This design was run with a modified .lib file in place of the original IHP SG13G2 PDK's. Gate delays, capacitances and power were changed (see the excerpt below), so these are not the results of the original IHP SG13G2. The PDK's .lef, .gds and wire RC files are unchanged.

**config.mk**
```make
export PLATFORM = ihp-sg13g2
export DESIGN_NAME = hbm_read_port
export DESIGN_NICKNAME = d
export VERILOG_FILES = /design/src/rtl/hbm_read_port_pkg.sv /design/src/rtl/sync_fifo.sv /design/src/rtl/hbm_read_port.sv
export SDC_FILE = /design/constraint.sdc
export NUM_CORES = 1
export LEC_CHECK = 0
export ABC_AREA = 0
export BUFFER_PORTS_ARGS = -buffer_cell sg13g2_buf_2
export CAP_MARGIN = 20
export CORE_MARGIN = 20
export CORE_UTILIZATION = 49
export CTS_BUF_LIST = sg13g2_buf_16
export DETAILED_ROUTE_END_ITERATION = 8
export LIB_FILES = /design/modified/sg13g2_stdcell_typ_1p20V_25C.lib
export MAX_ROUTING_LAYER = Metal4
export PLACE_DENSITY = 0.9
export SLEW_MARGIN = 20
export SYNTH_ARGS = -nofsm -noshare
export SYNTH_HDL_FRONTEND = slang
export SYNTH_SLANG_ARGS = --single-unit
export TNS_END_PERCENT = 50
```
**constraint.sdc**
```tcl
create_clock -name clk -period 2.3 [get_ports clk]
set_clock_uncertainty 0.15 [all_clocks]
set_input_delay 0.23 -clock clk [delete_from_list [all_inputs] [get_ports clk]]
set_output_delay 0.23 -clock clk [all_outputs]
set_load 0.05 [all_outputs]
```
**src/rtl/hbm_read_port_pkg.sv**
```systemverilog
// Shared constants for the HBM read path: default widths, AXI response codes,
// fixed single-beat AR attributes and the AR state type.
package hbm_read_port_pkg;

  localparam int DEF_HBM_AWIDTH = 28;
  localparam int DEF_HBM_DWIDTH = 512;

  // One beat is 64 bytes, so a word index becomes a byte address by this shift.
  localparam int BEAT_SHIFT = 6;

  localparam logic [1:0] RESP_OKAY   = 2'b00;
  localparam logic [1:0] RESP_EXOKAY = 2'b01;
  localparam logic [1:0] RESP_SLVERR = 2'b10;
  localparam logic [1:0] RESP_DECERR = 2'b11;

  localparam logic [7:0] AR_LEN        = 8'd0;
  localparam logic [2:0] AR_SIZE       = 3'(BEAT_SHIFT);
  localparam logic [1:0] AR_BURST_INCR = 2'b01;

  typedef enum logic {
    AR_IDLE,
    AR_ISSUE
  } ar_state_e;

  function automatic logic resp_is_error(input logic [1:0] resp);
    return resp != RESP_OKAY;
  endfunction

endpackage

```
**src/rtl/sync_fifo.sv**
```systemverilog
// Single-clock FIFO with show-ahead head output and an occupancy count.
module sync_fifo #(
  parameter int WIDTH = 8,
  parameter int DEPTH = 16
) (
  input  logic                     clk,
  input  logic                     rst,
  input  logic                     push,
  input  logic [WIDTH-1:0]         din,
  input  logic                     pop,
  output logic [WIDTH-1:0]         dout,
  output logic [$clog2(DEPTH):0]   count,
  output logic                     empty,
  output logic                     full
);

  localparam int PW = $clog2(DEPTH);
  localparam int CW = PW + 1;

  logic [WIDTH-1:0] mem [DEPTH];
  logic [PW-1:0]    wr_ptr;
  logic [PW-1:0]    rd_ptr;
  logic             wr_en;
  logic             rd_en;

  assign empty = count == '0;
  assign full  = count == CW'(DEPTH);
  assign wr_en = push && (!full || pop);
  assign rd_en = pop && !empty;
  assign dout  = mem[rd_ptr];

  // NOTE: the storage array has no reset; only pointers and count define what is valid,
  // and leaving it out keeps the array mappable to plain RAM.
  always_ff @(posedge clk) begin
    if (wr_en) mem[wr_ptr] <= din;
  end

  // NOTE: every state register uses non-blocking assignment so all flops update from
  // the same pre-edge values regardless of statement order.
  always_ff @(posedge clk) begin
    if (rst) begin
      wr_ptr <= '0;
      rd_ptr <= '0;
      count  <= '0;
    end else begin
      if (wr_en) wr_ptr <= wr_ptr + PW'(1);
      if (rd_en) rd_ptr <= rd_ptr + PW'(1);
      case ({wr_en, rd_en})
        2'b10:   count <= count + CW'(1);
        2'b01:   count <= count - CW'(1);
        default: count <= count;
      endcase
    end
  end

endmodule

```
**src/rtl/hbm_read_port.sv**
```systemverilog
// One HBM pseudo-channel read port: queues loader word indices, issues single-beat
// AXI reads under a credit limit and forwards returned beats in order.
module hbm_read_port
  import hbm_read_port_pkg::*;
#(
  parameter int                    HBM_AWIDTH      = DEF_HBM_AWIDTH,
  parameter int                    HBM_DWIDTH      = DEF_HBM_DWIDTH,
  parameter int                    AXI_AWIDTH      = 33,
  parameter logic [AXI_AWIDTH-1:0] BASE_ADDR       = '0,
  parameter int                    FIFO_DEPTH      = 16,
  parameter int                    MAX_OUTSTANDING = 32
) (
  input  logic                  clk,
  input  logic                  bram_rst,
  input  logic [HBM_AWIDTH-1:0] loader_addr,
  input  logic                  loader_addr_valid,
  output logic                  loader_full,
  output logic [HBM_DWIDTH-1:0] loader_data,
  output logic                  loader_data_valid,
  output logic [AXI_AWIDTH-1:0] axi_araddr,
  output logic [7:0]            axi_arlen,
  output logic [2:0]            axi_arsize,
  output logic [1:0]            axi_arburst,
  output logic                  axi_arvalid,
  input  logic                  axi_arready,
  input  logic [HBM_DWIDTH-1:0] axi_rdata,
  input  logic [1:0]            axi_rresp,
  input  logic                  axi_rlast,
  input  logic                  axi_rvalid,
  output logic                  axi_rready,
  output logic                  err_resp,
  output logic                  err_unexpected
);

  localparam int CNT_W = $clog2(FIFO_DEPTH) + 1;
  localparam int OUT_W = $clog2(MAX_OUTSTANDING + 1);

  logic [HBM_AWIDTH-1:0] fifo_dout;
  logic [CNT_W-1:0]      fifo_count;
  logic [CNT_W-1:0]      count_next;
  logic                  fifo_empty;
  logic                  fifo_full;
  logic                  fifo_pop;
  logic                  push_ok;

  ar_state_e             state_q;
  ar_state_e             state_d;
  logic [OUT_W-1:0]      outstanding;
  logic                  ar_hs;
  logic                  r_hs;
  logic                  r_ok;
  logic                  room_now;
  logic                  room_after_issue;
  logic                  unused_rlast;

  sync_fifo #(
    .WIDTH (HBM_AWIDTH),
    .DEPTH (FIFO_DEPTH)
  ) u_addr_fifo (
    .clk   (clk),
    .rst   (bram_rst),
    .push  (loader_addr_valid),
    .din   (loader_addr),
    .pop   (fifo_pop),
    .dout  (fifo_dout),
    .count (fifo_count),
    .empty (fifo_empty),
    .full  (fifo_full)
  );

  assign axi_arlen    = AR_LEN;
  assign axi_arsize   = AR_SIZE;
  assign axi_arburst  = AR_BURST_INCR;
  assign axi_rready   = 1'b1;
  assign axi_arvalid  = state_q == AR_ISSUE;
  assign unused_rlast = axi_rlast;

  assign ar_hs = axi_arvalid && axi_arready;
  assign r_hs  = axi_rvalid;
  assign r_ok  = r_hs && (outstanding != '0);

  // The AR currently being presented will hold a credit once accepted, so a
  // back-to-back pop must leave room for it as well.
  assign room_now         = int'(outstanding) < MAX_OUTSTANDING;
  assign room_after_issue = int'(outstanding) + 1 < MAX_OUTSTANDING;

  // Full is registered, so it is computed from the occupancy after this edge;
  // two entries of slack absorb pushes already committed by the loader.
  assign push_ok    = loader_addr_valid && (!fifo_full || fifo_pop);
  assign count_next = fifo_count + CNT_W'(push_ok) - CNT_W'(fifo_pop);

  // NOTE: combinational outputs get a default before any branch so no path
  // leaves them unassigned, which would infer a latch.
  always_comb begin
    state_d  = state_q;
    fifo_pop = 1'b0;
    case (state_q)
      AR_IDLE: begin
        if (!fifo_empty && room_now) begin
          fifo_pop = 1'b1;
          state_d  = AR_ISSUE;
        end
      end
      AR_ISSUE: begin
        if (axi_arready) begin
          if (!fifo_empty && room_after_issue) fifo_pop = 1'b1;
          else                                 state_d  = AR_IDLE;
        end
      end
      default: state_d = AR_IDLE;
    endcase
  end

  always_ff @(posedge clk) begin
    if (bram_rst) begin
      state_q     <= AR_IDLE;
      axi_araddr  <= '0;
      loader_full <= 1'b0;
    end else begin
      state_q     <= state_d;
      loader_full <= count_next >= CNT_W'(FIFO_DEPTH - 2);
      if (fifo_pop)
        axi_araddr <= BASE_ADDR + (AXI_AWIDTH'(fifo_dout) << BEAT_SHIFT);
    end
  end

  always_ff @(posedge clk) begin
    if (bram_rst) begin
      outstanding       <= '0;
      loader_data       <= '0;
      loader_data_valid <= 1'b0;
      err_resp          <= 1'b0;
      err_unexpected    <= 1'b0;
    end else begin
      case ({ar_hs, r_ok})
        2'b10:   outstanding <= outstanding + OUT_W'(1);
        2'b01:   outstanding <= outstanding - OUT_W'(1);
        default: outstanding <= outstanding;
      endcase
      loader_data_valid <= r_ok;
      if (r_ok) loader_data <= axi_rdata;
      if (r_ok && resp_is_error(axi_rresp)) err_resp <= 1'b1;
      // A beat with no read in flight is dropped without a valid pulse.
      if (r_hs && outstanding == '0) err_unexpected <= 1'b1;
    end
  end

endmodule

```
**ihp-sg13g2_excerpts/config.mk**
```make
# Excerpt of ihp-sg13g2/config.mk
# The design's config.mk overrides what is set with ?=.
export DONT_USE_CELLS += \
sg13g2_lgcp_1 \
sg13g2_sighold \
sg13g2_slgcp_1 \
sg13g2_dfrbp_2
export MIN_ROUTING_LAYER    ?= Metal2
export MAX_ROUTING_LAYER    ?= Metal5
```
**ihp-sg13g2_excerpts/tech.lef**
```lef
# Excerpt of ihp-sg13g2/lef/sg13g2_tech.lef
LAYER Metal2
  TYPE ROUTING ;
  DIRECTION VERTICAL ;
  PITCH 0.48 ;
  WIDTH 0.20 ;
END Metal2
LAYER Metal3
  TYPE ROUTING ;
  DIRECTION HORIZONTAL ;
  PITCH 0.42 ;
  WIDTH 0.20 ;
END Metal3
LAYER Metal4
  TYPE ROUTING ;
  DIRECTION VERTICAL ;
  PITCH 0.48 ;
  WIDTH 0.20 ;
END Metal4
LAYER Metal5
  TYPE ROUTING ;
  DIRECTION HORIZONTAL ;
  PITCH 0.42 ;
  WIDTH 0.20 ;
END Metal5
# Excerpt of ihp-sg13g2/lef/sg13g2_stdcell.lef
SITE CoreSite
  CLASS CORE ;
  SIZE 0.48 BY 3.78 ;
END CoreSite
```
**ihp-sg13g2_excerpts/setRC.tcl**
```tcl
# Excerpt of ihp-sg13g2/setRC.tcl
# Resistance in kohm and capacitance in pF, per um of wire. Final timing uses extracted values instead.
set_layer_rc -layer Metal2 -resistance 2.53519E-03 -capacitance 1.69121E-04
set_layer_rc -layer Metal3 -resistance 1.54329E-03 -capacitance 1.82832E-04
set_layer_rc -layer Metal4 -resistance 6.31424E-04 -capacitance 1.66454E-04
set_layer_rc -layer Metal5 -resistance 6.84051E-04 -capacitance 8.57431E-05
set_wire_rc -signal -resistance 2.07259E-03 -capacitance 1.73072E-04
set_wire_rc -clock -resistance 2.48603E-03 -capacitance 1.44812E-04
```
**ihp-sg13g2_excerpts/modified/cells.lib**
```liberty
/* modified .lib: these are not the original PDK's values */
/* Excerpt of the modified library that the flow read. It holds, for a selection of cell families,
   the type with the most total area after synthesis of the first run. It also covers part of the
   worst setup path after layout of the first run. Delay tables are given for some arcs of that
   path, cut to the rows and columns near its slews and loads. Further tables are examples, with
   their first few index points only. Everything else is left out. */
/* /design/modified/sg13g2_stdcell_typ_1p20V_25C.lib (modified) */
library (sg13g2_stdcell_typ_1p20V_25C) {
  delay_model : table_lookup;
  capacitive_load_unit (1,pf);
  leakage_power_unit : "1pW";
  time_unit : "1ns";
  voltage_unit : "1V";
  nom_voltage : 1.2;
  power_lut_template (POWER_7x7ds1) {
    variable_1 : input_transition_time;
    variable_2 : total_output_net_capacitance;
  }
  lu_table_template (TIMING_DELAY_7x7ds1) {
    variable_1 : input_net_transition;
    variable_2 : total_output_net_capacitance;
  }
  power_lut_template (passive_POWER_7x1ds1) {
    variable_1 : input_transition_time;
  }
  cell (sg13g2_a21oi_1) {
    area : 9.072;
    cell_leakage_power : 73.2653;
    pin (Y) {
      direction : "output";
      function : "!((A1*A2)+B1)";
      timing () {
        related_pin : "A1";
        timing_sense : negative_unate;
        timing_type : combinational;
        cell_rise (TIMING_DELAY_7x7ds1) {
          index_1 ("0.0186, 0.0966, 0.174");
          index_2 ("0.039, 0.0648, 0.108");
          values ( \
            "0.429978, 0.668232, 1.06615", \
            "0.48259, 0.721237, 1.12009", \
            "0.528096, 0.767131, 1.16598" \
          );
        }
      }
    }
    pin (A1) {
      direction : "input";
      capacitance : 0.00319476;
    }
    pin (A2) {
      direction : "input";
      capacitance : 0.00323246;
    }
    pin (B1) {
      direction : "input";
      capacitance : 0.00305099;
    }
  }
  cell (sg13g2_and2_1) {
    area : 9.072;
    cell_leakage_power : 53.6679;
    pin (X) {
      direction : "output";
      function : "(A*B)";
      timing () {
        related_pin : "A";
        timing_sense : positive_unate;
        timing_type : combinational;
        cell_rise (TIMING_DELAY_7x7ds1) {
          index_1 ("0.0186, 0.0966");
          index_2 ("0.001, 0.0234, 0.039");
          values ( \
            "0.0775681, 0.158046, 0.209178", \
            "0.11523, 0.196847, 0.24789" \
          );
        }
      }
    }
    pin (A) {
      direction : "input";
      capacitance : 0.00256799;
    }
    pin (B) {
      direction : "input";
      capacitance : 0.00256148;
    }
  }
  cell (sg13g2_buf_1) {
    area : 7.2576;
    cell_leakage_power : 94.8726;
    pin (X) {
      direction : "output";
      function : "A";
      timing () {
        related_pin : "A";
        timing_sense : positive_unate;
        timing_type : combinational;
        cell_rise (TIMING_DELAY_7x7ds1) {
          index_1 ("0.0186, 0.0966");
          index_2 ("0.001, 0.0234, 0.039");
          values ( \
            "0.0710723, 0.1649, 0.227214", \
            "0.118653, 0.213396, 0.275811" \
          );
        }
      }
    }
    pin (A) {
      direction : "input";
      capacitance : 0.002535;
    }
  }
  cell (sg13g2_buf_16) {
    area : 45.36;
    pin (X) {
      direction : "output";
      function : "A";
      timing () {
        related_pin : "A";
        timing_sense : positive_unate;
        timing_type : combinational;
        cell_rise (TIMING_DELAY_7x7ds1) {
          index_1 ("0.0186, 0.0966, 0.174");
          index_2 ("0.001, 0.3744, 0.624");
          values ( \
            "0.0800365, 0.185817, 0.248824", \
            "0.133862, 0.24135, 0.304224", \
            "0.168777, 0.279147, 0.341743" \
          );
        }
      }
    }
    pin (A) {
      direction : "input";
      capacitance : 0.0190959;
    }
  }
  cell (sg13g2_dfrbpq_1) {
    area : 48.9888;
    cell_leakage_power : 326.73;
    pin (Q) {
      direction : "output";
      function : "IQ";
    }
    pin (CLK) {
      direction : "input";
      capacitance : 0.00365598;
      internal_power () {
        rise_power (passive_POWER_7x1ds1) {
          index_1 ("0.0186, 0.0966, 0.174");
          values ( \
            "0.0106049, 0.0102341, 0.0102594" \
          );
        }
      }
    }
    pin (D) {
      direction : "input";
      capacitance : 0.0018739;
    }
    pin (RESET_B) {
      direction : "input";
      capacitance : 0.00671439;
    }
    ff (IQ,IQN) {
      clear : "RESET_B'";
      clocked_on : "CLK";
      next_state : "D";
    }
  }
  cell (sg13g2_dfrbpq_2) {
    area : 50.8032;
    pin (Q) {
      direction : "output";
      function : "IQ";
      timing () {
        related_pin : "CLK";
        timing_sense : non_unate;
        timing_type : rising_edge;
        cell_rise (TIMING_DELAY_7x7ds1) {
          index_1 ("0.0186, 0.0966");
          index_2 ("0.001, 0.0468");
          values ( \
            "0.249544, 0.356475", \
            "0.305492, 0.41241" \
          );
        }
      }
    }
    pin (CLK) {
      direction : "input";
      capacitance : 0.00366836;
    }
    pin (D) {
      direction : "input";
      capacitance : 0.00187873;
    }
    pin (RESET_B) {
      direction : "input";
      capacitance : 0.00677255;
    }
    ff (IQ,IQN) {
      clear : "RESET_B'";
      clocked_on : "CLK";
      next_state : "D";
    }
  }
  cell (sg13g2_inv_1) {
    area : 5.4432;
    cell_leakage_power : 25.8313;
    pin (Y) {
      direction : "output";
      function : "!(A)";
      timing () {
        related_pin : "A";
        timing_sense : negative_unate;
        timing_type : combinational;
        cell_rise (TIMING_DELAY_7x7ds1) {
          index_1 ("0.0186, 0.0966, 0.174");
          index_2 ("0.001, 0.0234");
          values ( \
            "0.0283793, 0.117158", \
            "0.0549701, 0.175783", \
            "0.0682538, 0.222221" \
          );
        }
      }
    }
    pin (A) {
      direction : "input";
      capacitance : 0.00321154;
    }
  }
  cell (sg13g2_mux2_1) {
    area : 18.144;
    cell_leakage_power : 140.413;
    pin (X) {
      direction : "output";
      function : "(!S*A0)+(S*A1)";
      timing () {
        related_pin : "A0";
        timing_sense : positive_unate;
        timing_type : combinational;
        cell_rise (TIMING_DELAY_7x7ds1) {
          index_1 ("0.0186, 0.0966");
          index_2 ("0.001, 0.0234, 0.039");
          values ( \
            "0.101091, 0.191455, 0.248255", \
            "0.146533, 0.237323, 0.294246" \
          );
        }
      }
      internal_power () {
        related_pin : "S";
        rise_power (POWER_7x7ds1) {
          index_1 ("0.0186, 0.0966");
          index_2 ("0.001, 0.0234, 0.039");
          values ( \
            "0.00762449, 0.00794419, 0.00796729", \
            "0.00754776, 0.00785125, 0.00790031" \
          );
        }
      }
    }
    pin (A0) {
      direction : "input";
      capacitance : 0.00339227;
    }
    pin (A1) {
      direction : "input";
      capacitance : 0.00351922;
    }
    pin (S) {
      direction : "input";
      capacitance : 0.00616138;
    }
  }
  cell (sg13g2_nand2_1) {
    area : 7.2576;
    cell_leakage_power : 43.8726;
    pin (Y) {
      direction : "output";
      function : "!(A*B)";
      timing () {
        related_pin : "B";
        timing_sense : negative_unate;
        timing_type : combinational;
        cell_fall (TIMING_DELAY_7x7ds1) {
          index_1 ("0.0966, 0.174");
          index_2 ("0.001, 0.0234, 0.039");
          values ( \
            "0.0519341, 0.143602, 0.199689", \
            "0.0643549, 0.170832, 0.229682" \
          );
        }
      }
      internal_power () {
        related_pin : "B";
        rise_power (POWER_7x7ds1) {
          index_1 ("0.0186, 0.0966, 0.174");
          index_2 ("0.001, 0.0234, 0.039");
          values ( \
            "0.00143861, 0.00154742, 0.00152922", \
            "0.00132611, 0.00144703, 0.00145086", \
            "0.0014119, 0.00140155, 0.00142892" \
          );
        }
      }
    }
    pin (A) {
      direction : "input";
      capacitance : 0.00427118;
    }
    pin (B) {
      direction : "input";
      capacitance : 0.00440762;
    }
  }
  cell (sg13g2_nor2_1) {
    area : 7.2576;
    cell_leakage_power : 36.4863;
    pin (Y) {
      direction : "output";
      function : "!(A+B)";
    }
    pin (A) {
      direction : "input";
      capacitance : 0.00386166;
    }
    pin (B) {
      direction : "input";
      capacitance : 0.00370721;
    }
  }
  cell (sg13g2_nor4_2) {
    area : 21.7728;
    pin (Y) {
      direction : "output";
      function : "!(A+B+C+D)";
      timing () {
        related_pin : "D";
        timing_sense : negative_unate;
        timing_type : combinational;
        cell_fall (TIMING_DELAY_7x7ds1) {
          index_1 ("0.0186, 0.0966, 0.174");
          index_2 ("0.001, 0.0468, 0.078");
          values ( \
            "0.0254675, 0.0822349, 0.119477", \
            "0.0510635, 0.132785, 0.173018", \
            "0.064403, 0.170684, 0.217725" \
          );
        }
      }
    }
    pin (A) {
      direction : "input";
      capacitance : 0.00731378;
    }
    pin (B) {
      direction : "input";
      capacitance : 0.00726079;
    }
    pin (C) {
      direction : "input";
      capacitance : 0.00720352;
    }
    pin (D) {
      direction : "input";
      capacitance : 0.00702814;
    }
  }
  cell (sg13g2_o21ai_1) {
    area : 9.072;
    cell_leakage_power : 72.1848;
    pin (Y) {
      direction : "output";
      function : "!((A1+A2)*B1)";
      timing () {
        related_pin : "A1";
        timing_sense : negative_unate;
        timing_type : combinational;
        cell_rise (TIMING_DELAY_7x7ds1) {
          index_1 ("0.0186, 0.0966");
          index_2 ("0.001, 0.0234");
          values ( \
            "0.062831, 0.210209", \
            "0.0896274, 0.24067" \
          );
        }
      }
    }
    pin (A1) {
      direction : "input";
      capacitance : 0.00380985;
    }
    pin (A2) {
      direction : "input";
      capacitance : 0.00377488;
    }
    pin (B1) {
      direction : "input";
      capacitance : 0.00362688;
    }
  }
  cell (sg13g2_or3_1) {
    area : 12.7008;
    cell_leakage_power : 51.2077;
    pin (X) {
      direction : "output";
      function : "(A+B+C)";
      timing () {
        related_pin : "A";
        timing_sense : positive_unate;
        timing_type : combinational;
        cell_rise (TIMING_DELAY_7x7ds1) {
          index_1 ("0.0186, 0.0966");
          index_2 ("0.001, 0.0234");
          values ( \
            "0.0658475, 0.134841", \
            "0.107551, 0.176947" \
          );
        }
      }
    }
    pin (A) {
      direction : "input";
      capacitance : 0.00316496;
    }
    pin (B) {
      direction : "input";
      capacitance : 0.00308371;
    }
    pin (C) {
      direction : "input";
      capacitance : 0.00293176;
    }
  }
  cell (sg13g2_tiehi) {
    area : 7.2576;
    cell_leakage_power : 23.8071;
    pin (L_HI) {
      direction : "output";
      function : "1";
    }
  }
  cell (sg13g2_xor2_1) {
    area : 14.5152;
    cell_leakage_power : 97.953;
    pin (X) {
      direction : "output";
      function : "(A^B)";
      timing () {
        related_pin : "A";
        timing_sense : non_unate;
        timing_type : combinational;
        cell_rise (TIMING_DELAY_7x7ds1) {
          index_1 ("0.0186, 0.0966");
          index_2 ("0.001, 0.0234, 0.039");
          values ( \
            "0.0945492, 0.306974, 0.452463", \
            "0.140617, 0.360265, 0.506227" \
          );
        }
      }
    }
    pin (A) {
      direction : "input";
      capacitance : 0.0075263;
    }
    pin (B) {
      direction : "input";
      capacitance : 0.00672765;
    }
  }
}
```
(results with the modified .lib)
-- Cells and area after synthesis of the first run, for the excerpt's cell types
- instances and area (cell ; count ; area (µm²)):
    dfrbpq_1 ; 995 ; 48743.9
    mux2_1 ; 437 ; 7928.9
    nand2_1 ; 1041 ; 7555.2
    a21oi_1 ; 549 ; 4980.5
    buf_1 ; 183 ; 1328.1
    buf_16 ; 8 ; 362.9
    nor2_1 ; 31 ; 225.0
    o21ai_1 ; 15 ; 136.1
    xor2_1 ; 7 ; 101.6
    inv_1 ; 12 ; 65.3
    and2_1 ; 5 ; 45.4
    or3_1 ; 3 ; 38.1
    nor4_2 ; 1 ; 21.8
    tiehi ; 1 ; 7.3
    other types (20) ; 423 ; 7943.1
    total ; 3711 ; 79483.1

-- Slew, load and delay along the final worst setup path of the first run
Extracted parasitics: loads include the wires, and delays are computed at the effective capacitance, not at the whole load.
- path type: flip-flop to flip-flop
- launch clock arrival: 0.6602 ns
- arc by arc (cell ; arc ; edge in and out ; wire delay to the input (ns) ; input slew (ns) ; output load (pF) ; cell delay (ns) ; output arrival (ns)):
    dfrbpq_2 ; CLK to Q ; rise to rise ; 0.0000 ; 0.0378 ; 0.0109 ; 0.2860 ; 0.9462
    buf_1 ; A to X ; rise to rise ; 0.0006 ; 0.0539 ; 0.0166 ; 0.1576 ; 1.1045
    nor4_2 ; D to Y ; rise to fall ; 0.0010 ; 0.1082 ; 0.0116 ; 0.0724 ; 1.1779
    buf_2 ; A to X ; fall to fall ; 0.0012 ; 0.0694 ; 0.0118 ; 0.1417 ; 1.3208
    a21oi_2 ; A2 to Y ; fall to rise ; 0.0010 ; 0.0454 ; 0.0121 ; 0.1495 ; 1.4713
    buf_8 ; A to X ; rise to rise ; 0.0009 ; 0.1351 ; 0.1074 ; 0.1976 ; 1.6698
    buf_8 ; A to X ; rise to rise ; 0.0264 ; 0.1122 ; 0.0217 ; 0.1525 ; 1.8487
    buf_16 ; A to X ; rise to rise ; 0.0017 ; 0.0404 ; 0.1201 ; 0.1228 ; 1.9732
    buf_16 ; A to X ; rise to rise ; 0.0098 ; 0.0641 ; 0.0895 ; 0.1337 ; 2.1167
    buf_2 ; A to X ; rise to rise ; 0.0076 ; 0.0540 ; 0.0499 ; 0.2094 ; 2.3337
    nand2_1 ; B to Y ; rise to fall ; 0.0042 ; 0.1552 ; 0.0137 ; 0.1192 ; 2.4571
    a21oi_1 ; A1 to Y ; fall to rise ; 0.0009 ; 0.0888 ; 0.0631 ; 0.6952 ; 3.1532
- data arrival time: 3.1626 ns
- required time: 2.3588 ns
- setup slack: -0.8038 ns

(results with the modified .lib)
==> results of run 1 <==
-- layer usage --
metal / vias up / wire length, microns / global-route usage
Metal1: 18800 / - / -
Metal2: 24800 / 159000 / 0.531
Metal3: 7510 / 174000 / 0.365
Metal4: 0 / 79300 / 0.0768
Metal5: - / 0 / -
-- how the worst max path moves through the flow --
stage / to / cells after the start
final: loader_data[204]$_SDFFE_PP0P_ / 11
after global routing: loader_data[204]$_SDFFE_PP0P_ / 11
after CTS: u_addr_fifo.mem[11][3]$_DFFE_PP_ / 9
after detailed placement: loader_data[132]$_SDFFE_PP0P_ / 10
after global placement: u_addr_fifo.mem[13][11]$_DFFE_PP_ / 10
after floorplan: u_addr_fifo.mem[10][10]$_DFFE_PP_ / 10
-- critical path: stages (launching register included) --
cell	delay [ns]
dfrbpq_2	0.29
buf_1	0.16
nor4_2	0.07
buf_2	0.14
a21oi_2	0.15
buf_8	0.20
buf_8	0.15
buf_16	0.12
buf_16	0.13
buf_2	0.21
nand2_1	0.12
a21oi_1	0.70
-- kinds of logic after synthesis --
| logic type | after synthesis | synth area share |
|---|---|---|
| AOI/OAI and AO/OA | 648 | 0.0765 |
| xor gates and xnor gates | 13 | 0.00237 |
| buffers and inverters | 381 | 0.0506 |
| DFF | 995 | 0.613 |
| muxes | 545 | 0.152 |
| other | 2 | 0.000183 |
| and+or+nand+nor | 1127 | 0.106 |
-- repair_timing --
item | 4_1_cts | 5_1_grt
gates resized for setup | 102 | 236
hold buffers | 545 | 1
hold endpoints to repair | 841 | 6
pin swaps | 11 | 49
setup endpoints to repair | 499 | 853
setup buffers | 24 | 61
-- sequential cells by signal, summed over array words and instances (netlist names) --
register            cells
err_resp                1
outstanding             6
u_addr_fifo.rd_ptr      4
u_addr_fifo.count       5
axi_araddr             27
loader_data           512
err_unexpected          1
axi_arvalid             1
loader_full             1
u_addr_fifo.wr_ptr      4
u_addr_fifo.mem       432
loader_data_valid       1
-- cell type report --
class                      count  area, sq um
fill                        5223        38600
tie                         1015         7370
multi-input combinational   2333        27200
clock buffer                 178         8070
sequential                   995        48800
inverter                      12         65.3
timing repair buffer        2304        29500
antenna                       25          136
-- power breakdown --
part,switching (uW),internal (uW)
combinational,16400,8360
sequential,2610,27200
clock,7180,11500
total,26200,47100
-- cell usage in the layout (no fill, tap or decap), types with 3 or more instances in the layout --
cell type      count
nor3_1             7
nand2_1         1022
xor2_1             7
dfrbpq_1         989
nand4_1            7
o21ai_1           15
buf_16           249
nor2b_1            4
antennanp         25
or3_1              3
mux4_1           108
buf_4             58
inv_1             12
nand2_2           19
or2_1              4
a21oi_2           71
tielo             16
a21oi_1          478
dfrbpq_2           6
a21o_1            27
tiehi            999
xnor2_1            6
buf_1            290
nor2_2             8
dlygate4sd3_1    546
nor2_1            23
and2_1             5
buf_8            155
a22oi_1           56
buf_2           1184
mux2_1           435
nor3_2             8
nand3_1            6
-- per-stage QoR --
step	TNS, ns	cells
floorplan	-12.80	4724
global placement	-10.97	6021
detailed placement	-37.91	6031
CTS	-17.65	6778
global route	-150.12	6858
finish	-116.77	6862
==> impl_metrics.env, run 1 <==
export IMPL_status="finished with violations"
export IMPL_violations="design-rule violations, max-fanout violations, negative setup slack"
export IMPL_fmax_mhz=322
export IMPL_clk_latency_ns=0.72
export IMPL_critPathLaunch="outstanding[3]$_SDFFE_PP0P_"
export IMPL_min_period_over_period=1.35
export IMPL_wl_per_cell_microns=60.2
export IMPL_rows=105
export IMPL_pin_count=1112
export IMPL_cp_end_kind="flop"
export IMPL_ys_warn_count=1
export IMPL_gr_total_overflow=0
export IMPL_drc_errors=292
export IMPL_final_hold_violation_count=0
export IMPL_clock_path_buffers=4
export IMPL_regToRegEndpoint="loader_data[204]$_SDFFE_PP0P_"
export IMPL_viasPerCell=7.45
export IMPL_drive_above_1_share=0.258
export IMPL_reg2reg_depth=11
export IMPL_r2r_slack_ns=-0.80
export IMPL_synth_most_common_cell="nand2_1"
export IMPL_h_tree_depth=5
export IMPL_slew_violations=0
export IMPL_synth_ff_type="dfrbpq_1"
export IMPL_place_ws_ns=-0.688
export IMPL_taps=0
export IMPL_synth_seq_cells=995
export IMPL_netlist_instances=3711
export IMPL_grt_pass1_vias=45000
export IMPL_grt_max_degree=17
export IMPL_tightest_slew_ns=0.857
export IMPL_start_kind="flop"
export IMPL_synthTopCellsByArea="dfrbpq_1 61%, mux2_1 10%, nand2_1 9.5%, a21oi_1 6.3%, mux4_1 5.2%"
export IMPL_ant_nets=0
export IMPL_hold_path_class="in2reg"
export IMPL_power_uw=73300
export IMPL_numPortBuffers=1089
export IMPL_die_area_sq_um=196000
export IMPL_first_iter_violations=9203
export IMPL_grtUsageTotal=0.327
export IMPL_core_area_sq_um=160000
export IMPL_critPathRequiredTime_ns=2.36
export IMPL_cts_root_buf="buf_16"
export IMPL_design_area_sq_um=121000
export IMPL_synth_cell_area_sq_um=79500
export IMPL_wl_microns=413000
export IMPL_die_w_microns=443
export IMPL_yosysTopAreaCell="dfrbpq_1"
export IMPL_cts_inserted_buffers=174
export IMPL_rsz0062_at_grt="yes"
export IMPL_start_util=0.498
export IMPL_hold_slack_ns=0.154
export IMPL_synthTopCellsByCount="1041 x nand2_1, 995 x dfrbpq_1, 549 x a21oi_1"
export IMPL_drv_fanout=1
export IMPL_r2r_start="outstanding[3]$_SDFFE_PP0P_"
export IMPL_synth_top_area_frac=0.613
export IMPL_fin_util=0.759
export IMPL_areaGrowthSynthToFinish_pct=52.4
export IMPL_ir_drop_uv=17900
export IMPL_hold_end="outstanding[1]$_SDFFE_PP0P_"
export IMPL_hold_path_depth=7
export IMPL_worstPathArrival_ns=3.16
export IMPL_ys_seq_area_frac=0.613
export IMPL_relSlewSlack=0.658
export IMPL_place_gp_congestion=0.917
export IMPL_dieHeight_microns=443
export IMPL_hpwl_microns=230000
export IMPL_cts_sinks=995
export IMPL_yosysUniqueCellTypes=34
export IMPL_dpl_cell_area_sq_um=101000
export IMPL_setup_violations=747
export IMPL_grt_antenna_before_repair=21
export IMPL_path_class="reg2reg"
export IMPL_dr_total_vias=51100
export IMPL_clkTransAtPathRegs_ns=0.04
export IMPL_worstHoldStart="axi_arready"
export IMPL_layout_setup_ws_ns=-0.804
export IMPL_fin_crit_ns=3.10
export IMPL_cp_max_fo=8
export IMPL_grt_pass1_wl_microns=492000
export IMPL_p_leak_uw=2.15
export IMPL_power_density_nw_per_um2=605
export IMPL_cts_tree="built"
export IMPL_dr_pass1_iters=9
export IMPL_drv_cap=0
export IMPL_avgSynthCellArea_sq_um=21.4
export IMPL_nets=7383
Note: power is estimated with default switching activity, not from simulation.
==> inputs of run 2 (changes only) <==
Settings changed: CORE_UTILIZATION 49 to 58, CTS_BUF_LIST sg13g2_buf_16 to unset, PLACE_DENSITY 0.9 to 0.95.
Clock period 2.3 ns to 3.65 ns, I/O delays scaled along.
(results with the modified .lib)
==> impl_metrics.env, run 2 (same netlist as run 1, synthesis figures left out) <==
export IMPL_status="finished with violations"
export IMPL_violations="max-fanout violations"
export IMPL_dr_pass1_iters=9
export IMPL_p_leak_uw=1.55
export IMPL_p_int_uw=27900
export IMPL_drv_fanout=1
export IMPL_hold_slack_ns=0.177
export IMPL_clock_path_buffers=4
export IMPL_final_common_cell="buf_2"
export IMPL_clk_latency_ns=0.64
export IMPL_grt_pass1_wl_microns=473000
export IMPL_grtUsageTotal=0.364
export IMPL_grt_busiest_layer="Metal2"
export IMPL_die_w_microns=410
export IMPL_grt_pass1_vias=44600
export IMPL_place_gp_congestion=0.851
export IMPL_drc_errors=0
export IMPL_cts_tree="built"
export IMPL_metal3_wirelength_microns=153000
export IMPL_first_iter_violations=8704
export IMPL_metal2_length_microns=138000
export IMPL_start_kind="flop"
export IMPL_rows=97
export IMPL_wl_per_cell_microns=53.7
export IMPL_worstPathArrival_ns=3.86
export IMPL_cts_inserted_buffers=174
export IMPL_p_clk_frac=0.270
export IMPL_critPathRequiredTime_ns=3.92
export IMPL_clkTransAtPathRegs_ns=0.04
export IMPL_largest_register="loader_data"
export IMPL_metal2_usage=0.587
export IMPL_numPortBuffers=1089
export IMPL_cp_max_fo=8
export IMPL_tightest_slew_ns=0.799
export IMPL_rsz0062_at_grt="no"
export IMPL_relSlewSlack=0.681
export IMPL_wl_microns=357000
export IMPL_min_period_over_period=0.983
export IMPL_drv_cap=0
export IMPL_p_sw_uw=15400
export IMPL_setup_violations=0
export IMPL_grtUsagemetal3=0.399
export IMPL_hold_path_class="in2reg"
export IMPL_grt_max_degree=17
export IMPL_pin_count=1112
export IMPL_nFillCells=3544
export IMPL_slew_violations=0
export IMPL_cts_root_buf="buf_16"
export IMPL_dr_wl_metal4_microns=66200
export IMPL_largest_reg_flops=512
export IMPL_path_class="reg2reg"
export IMPL_ir_drop_uv=10400
export IMPL_start_util=0.587
export IMPL_viasPerCell=7.31
export IMPL_final_hold_violation_count=0
export IMPL_fmax_mhz=279
export IMPL_core_area_sq_um=136000
export IMPL_cp_end_kind="flop"
export IMPL_use_metal4=0.0989
export IMPL_tns_ns=0
export IMPL_fin_crit_ns=3.59
export IMPL_grt_antenna_before_repair=7
export IMPL_largestRegisters="loader_data x512, u_addr_fifo.mem x432, axi_araddr x27"
export IMPL_power_density_nw_per_um2=382
export IMPL_hpwl_microns=218000
export IMPL_swShare=0.356
export IMPL_h_tree_depth=5
export IMPL_nets=7194
export IMPL_areaGrowthSynthToFinish_pct=43.0
export IMPL_layout_common_cells="1134 x buf_2, 1041 x nand2_1, 999 x tiehi, 995 x dfrbpq_1, 549 x a21oi_1"
export IMPL_ant_nets=0
export IMPL_drive_above_1_share=0.203
export IMPL_cts_sinks=995
export IMPL_taps=0
export IMPL_dieHeight_microns=410
export IMPL_dr_total_vias=48700
export IMPL_gr_total_overflow=0
export IMPL_pwr_share_seq=0.434
export IMPL_die_area_sq_um=168000
export IMPL_power_frac_comb=0.296
==> run 2: changes by cell type in the layout (fill, tap and decap cells not counted), moves of 42 or more <==
cell	before	now
buf_8	155	12
buf_2	1184	1134
buf_16	249	178
buf_4	58	16
a21oi_2	71	0
a21oi_1	478	549
buf_1	290	410
==> run 2: routing by layer <==
layer   part of all wire  up-vias
Metal1                 -    18400
Metal2              0.39    23400
Metal3              0.43     6866
Metal4              0.19        0
Metal5                 0        -
==> run 2: critical path: stages, from the launching register on <==
cell and delay [ns]:
dfrbpq_1 0.36, and4_1 0.16, a221oi_1 0.68, o21ai_1 0.51, nor3_2 0.69, buf_4 0.48, mux2_1 0.32
==> run 2: through the flow <==
stage	worst slack (ns)	total power (uW)	util	std cells	cell area [sq um]
finish	0.0634	43400	0.839	6658	114000
global route	0.00271	43700	0.839	6655	114000
CTS	0.217	41400	0.838	6648	114000
detailed placement	0.164	29500	0.713	5927	96700
global placement	0.208	29000	0.713	5927	96700
floorplan	1.06	25300	-	4724	86800
==> run 2: worst paths after layout <==
kind	to	from	slack, ns	cells after the start
max	u_addr_fifo.mem[13][25]$_DFFE_PP_	outstanding[1]$_SDFFE_PP0P_	0.06	6
min	u_addr_fifo.mem[4][18]$_DFFE_PP_	loader_addr[18]	0.18	3
max reg2reg	u_addr_fifo.mem[13][25]$_DFFE_PP_	outstanding[1]$_SDFFE_PP0P_	0.06	6
min reg2reg	loader_data[504]$_SDFFE_PP0P_	loader_data[504]$_SDFFE_PP0P_	0.32	2
==> run 2: area by class of cell <==
type	instances	area, sq um	area share
clock buffer	178	8070	0.0710
inverter	12	65.3	0.000575
timing repair buffer	2115	22600	0.199
antenna	10	54.4	0.000479
multi-input combinational	2333	26700	0.235
tie	1015	7370	0.0648
sequential	995	48700	0.429
==> run 2: timing repair <==
| item | 4_1_cts | 5_1_grt |
|---|---|---|
| endpoints found under the hold margin | 576 | 0 |
| endpoints found under the setup margin | 0 | 5 |
| resized for setup | 0 | 1 |
| setup buffers | 0 | 0 |
| hold buffers | 543 | 0 |
==> run 2: power groups by stage <==
stage          sequential [uW]  clock (uW)  combinational [uW]
2_1_floorplan            20600           0                4710
3_3_place_gp             18400           0               10600
3_5_place_dp             18500           0               10900
4_1_cts                  18500       11300               11700
5_1_grt                  18800       11900               13000
6_report                 18800       11700               12800
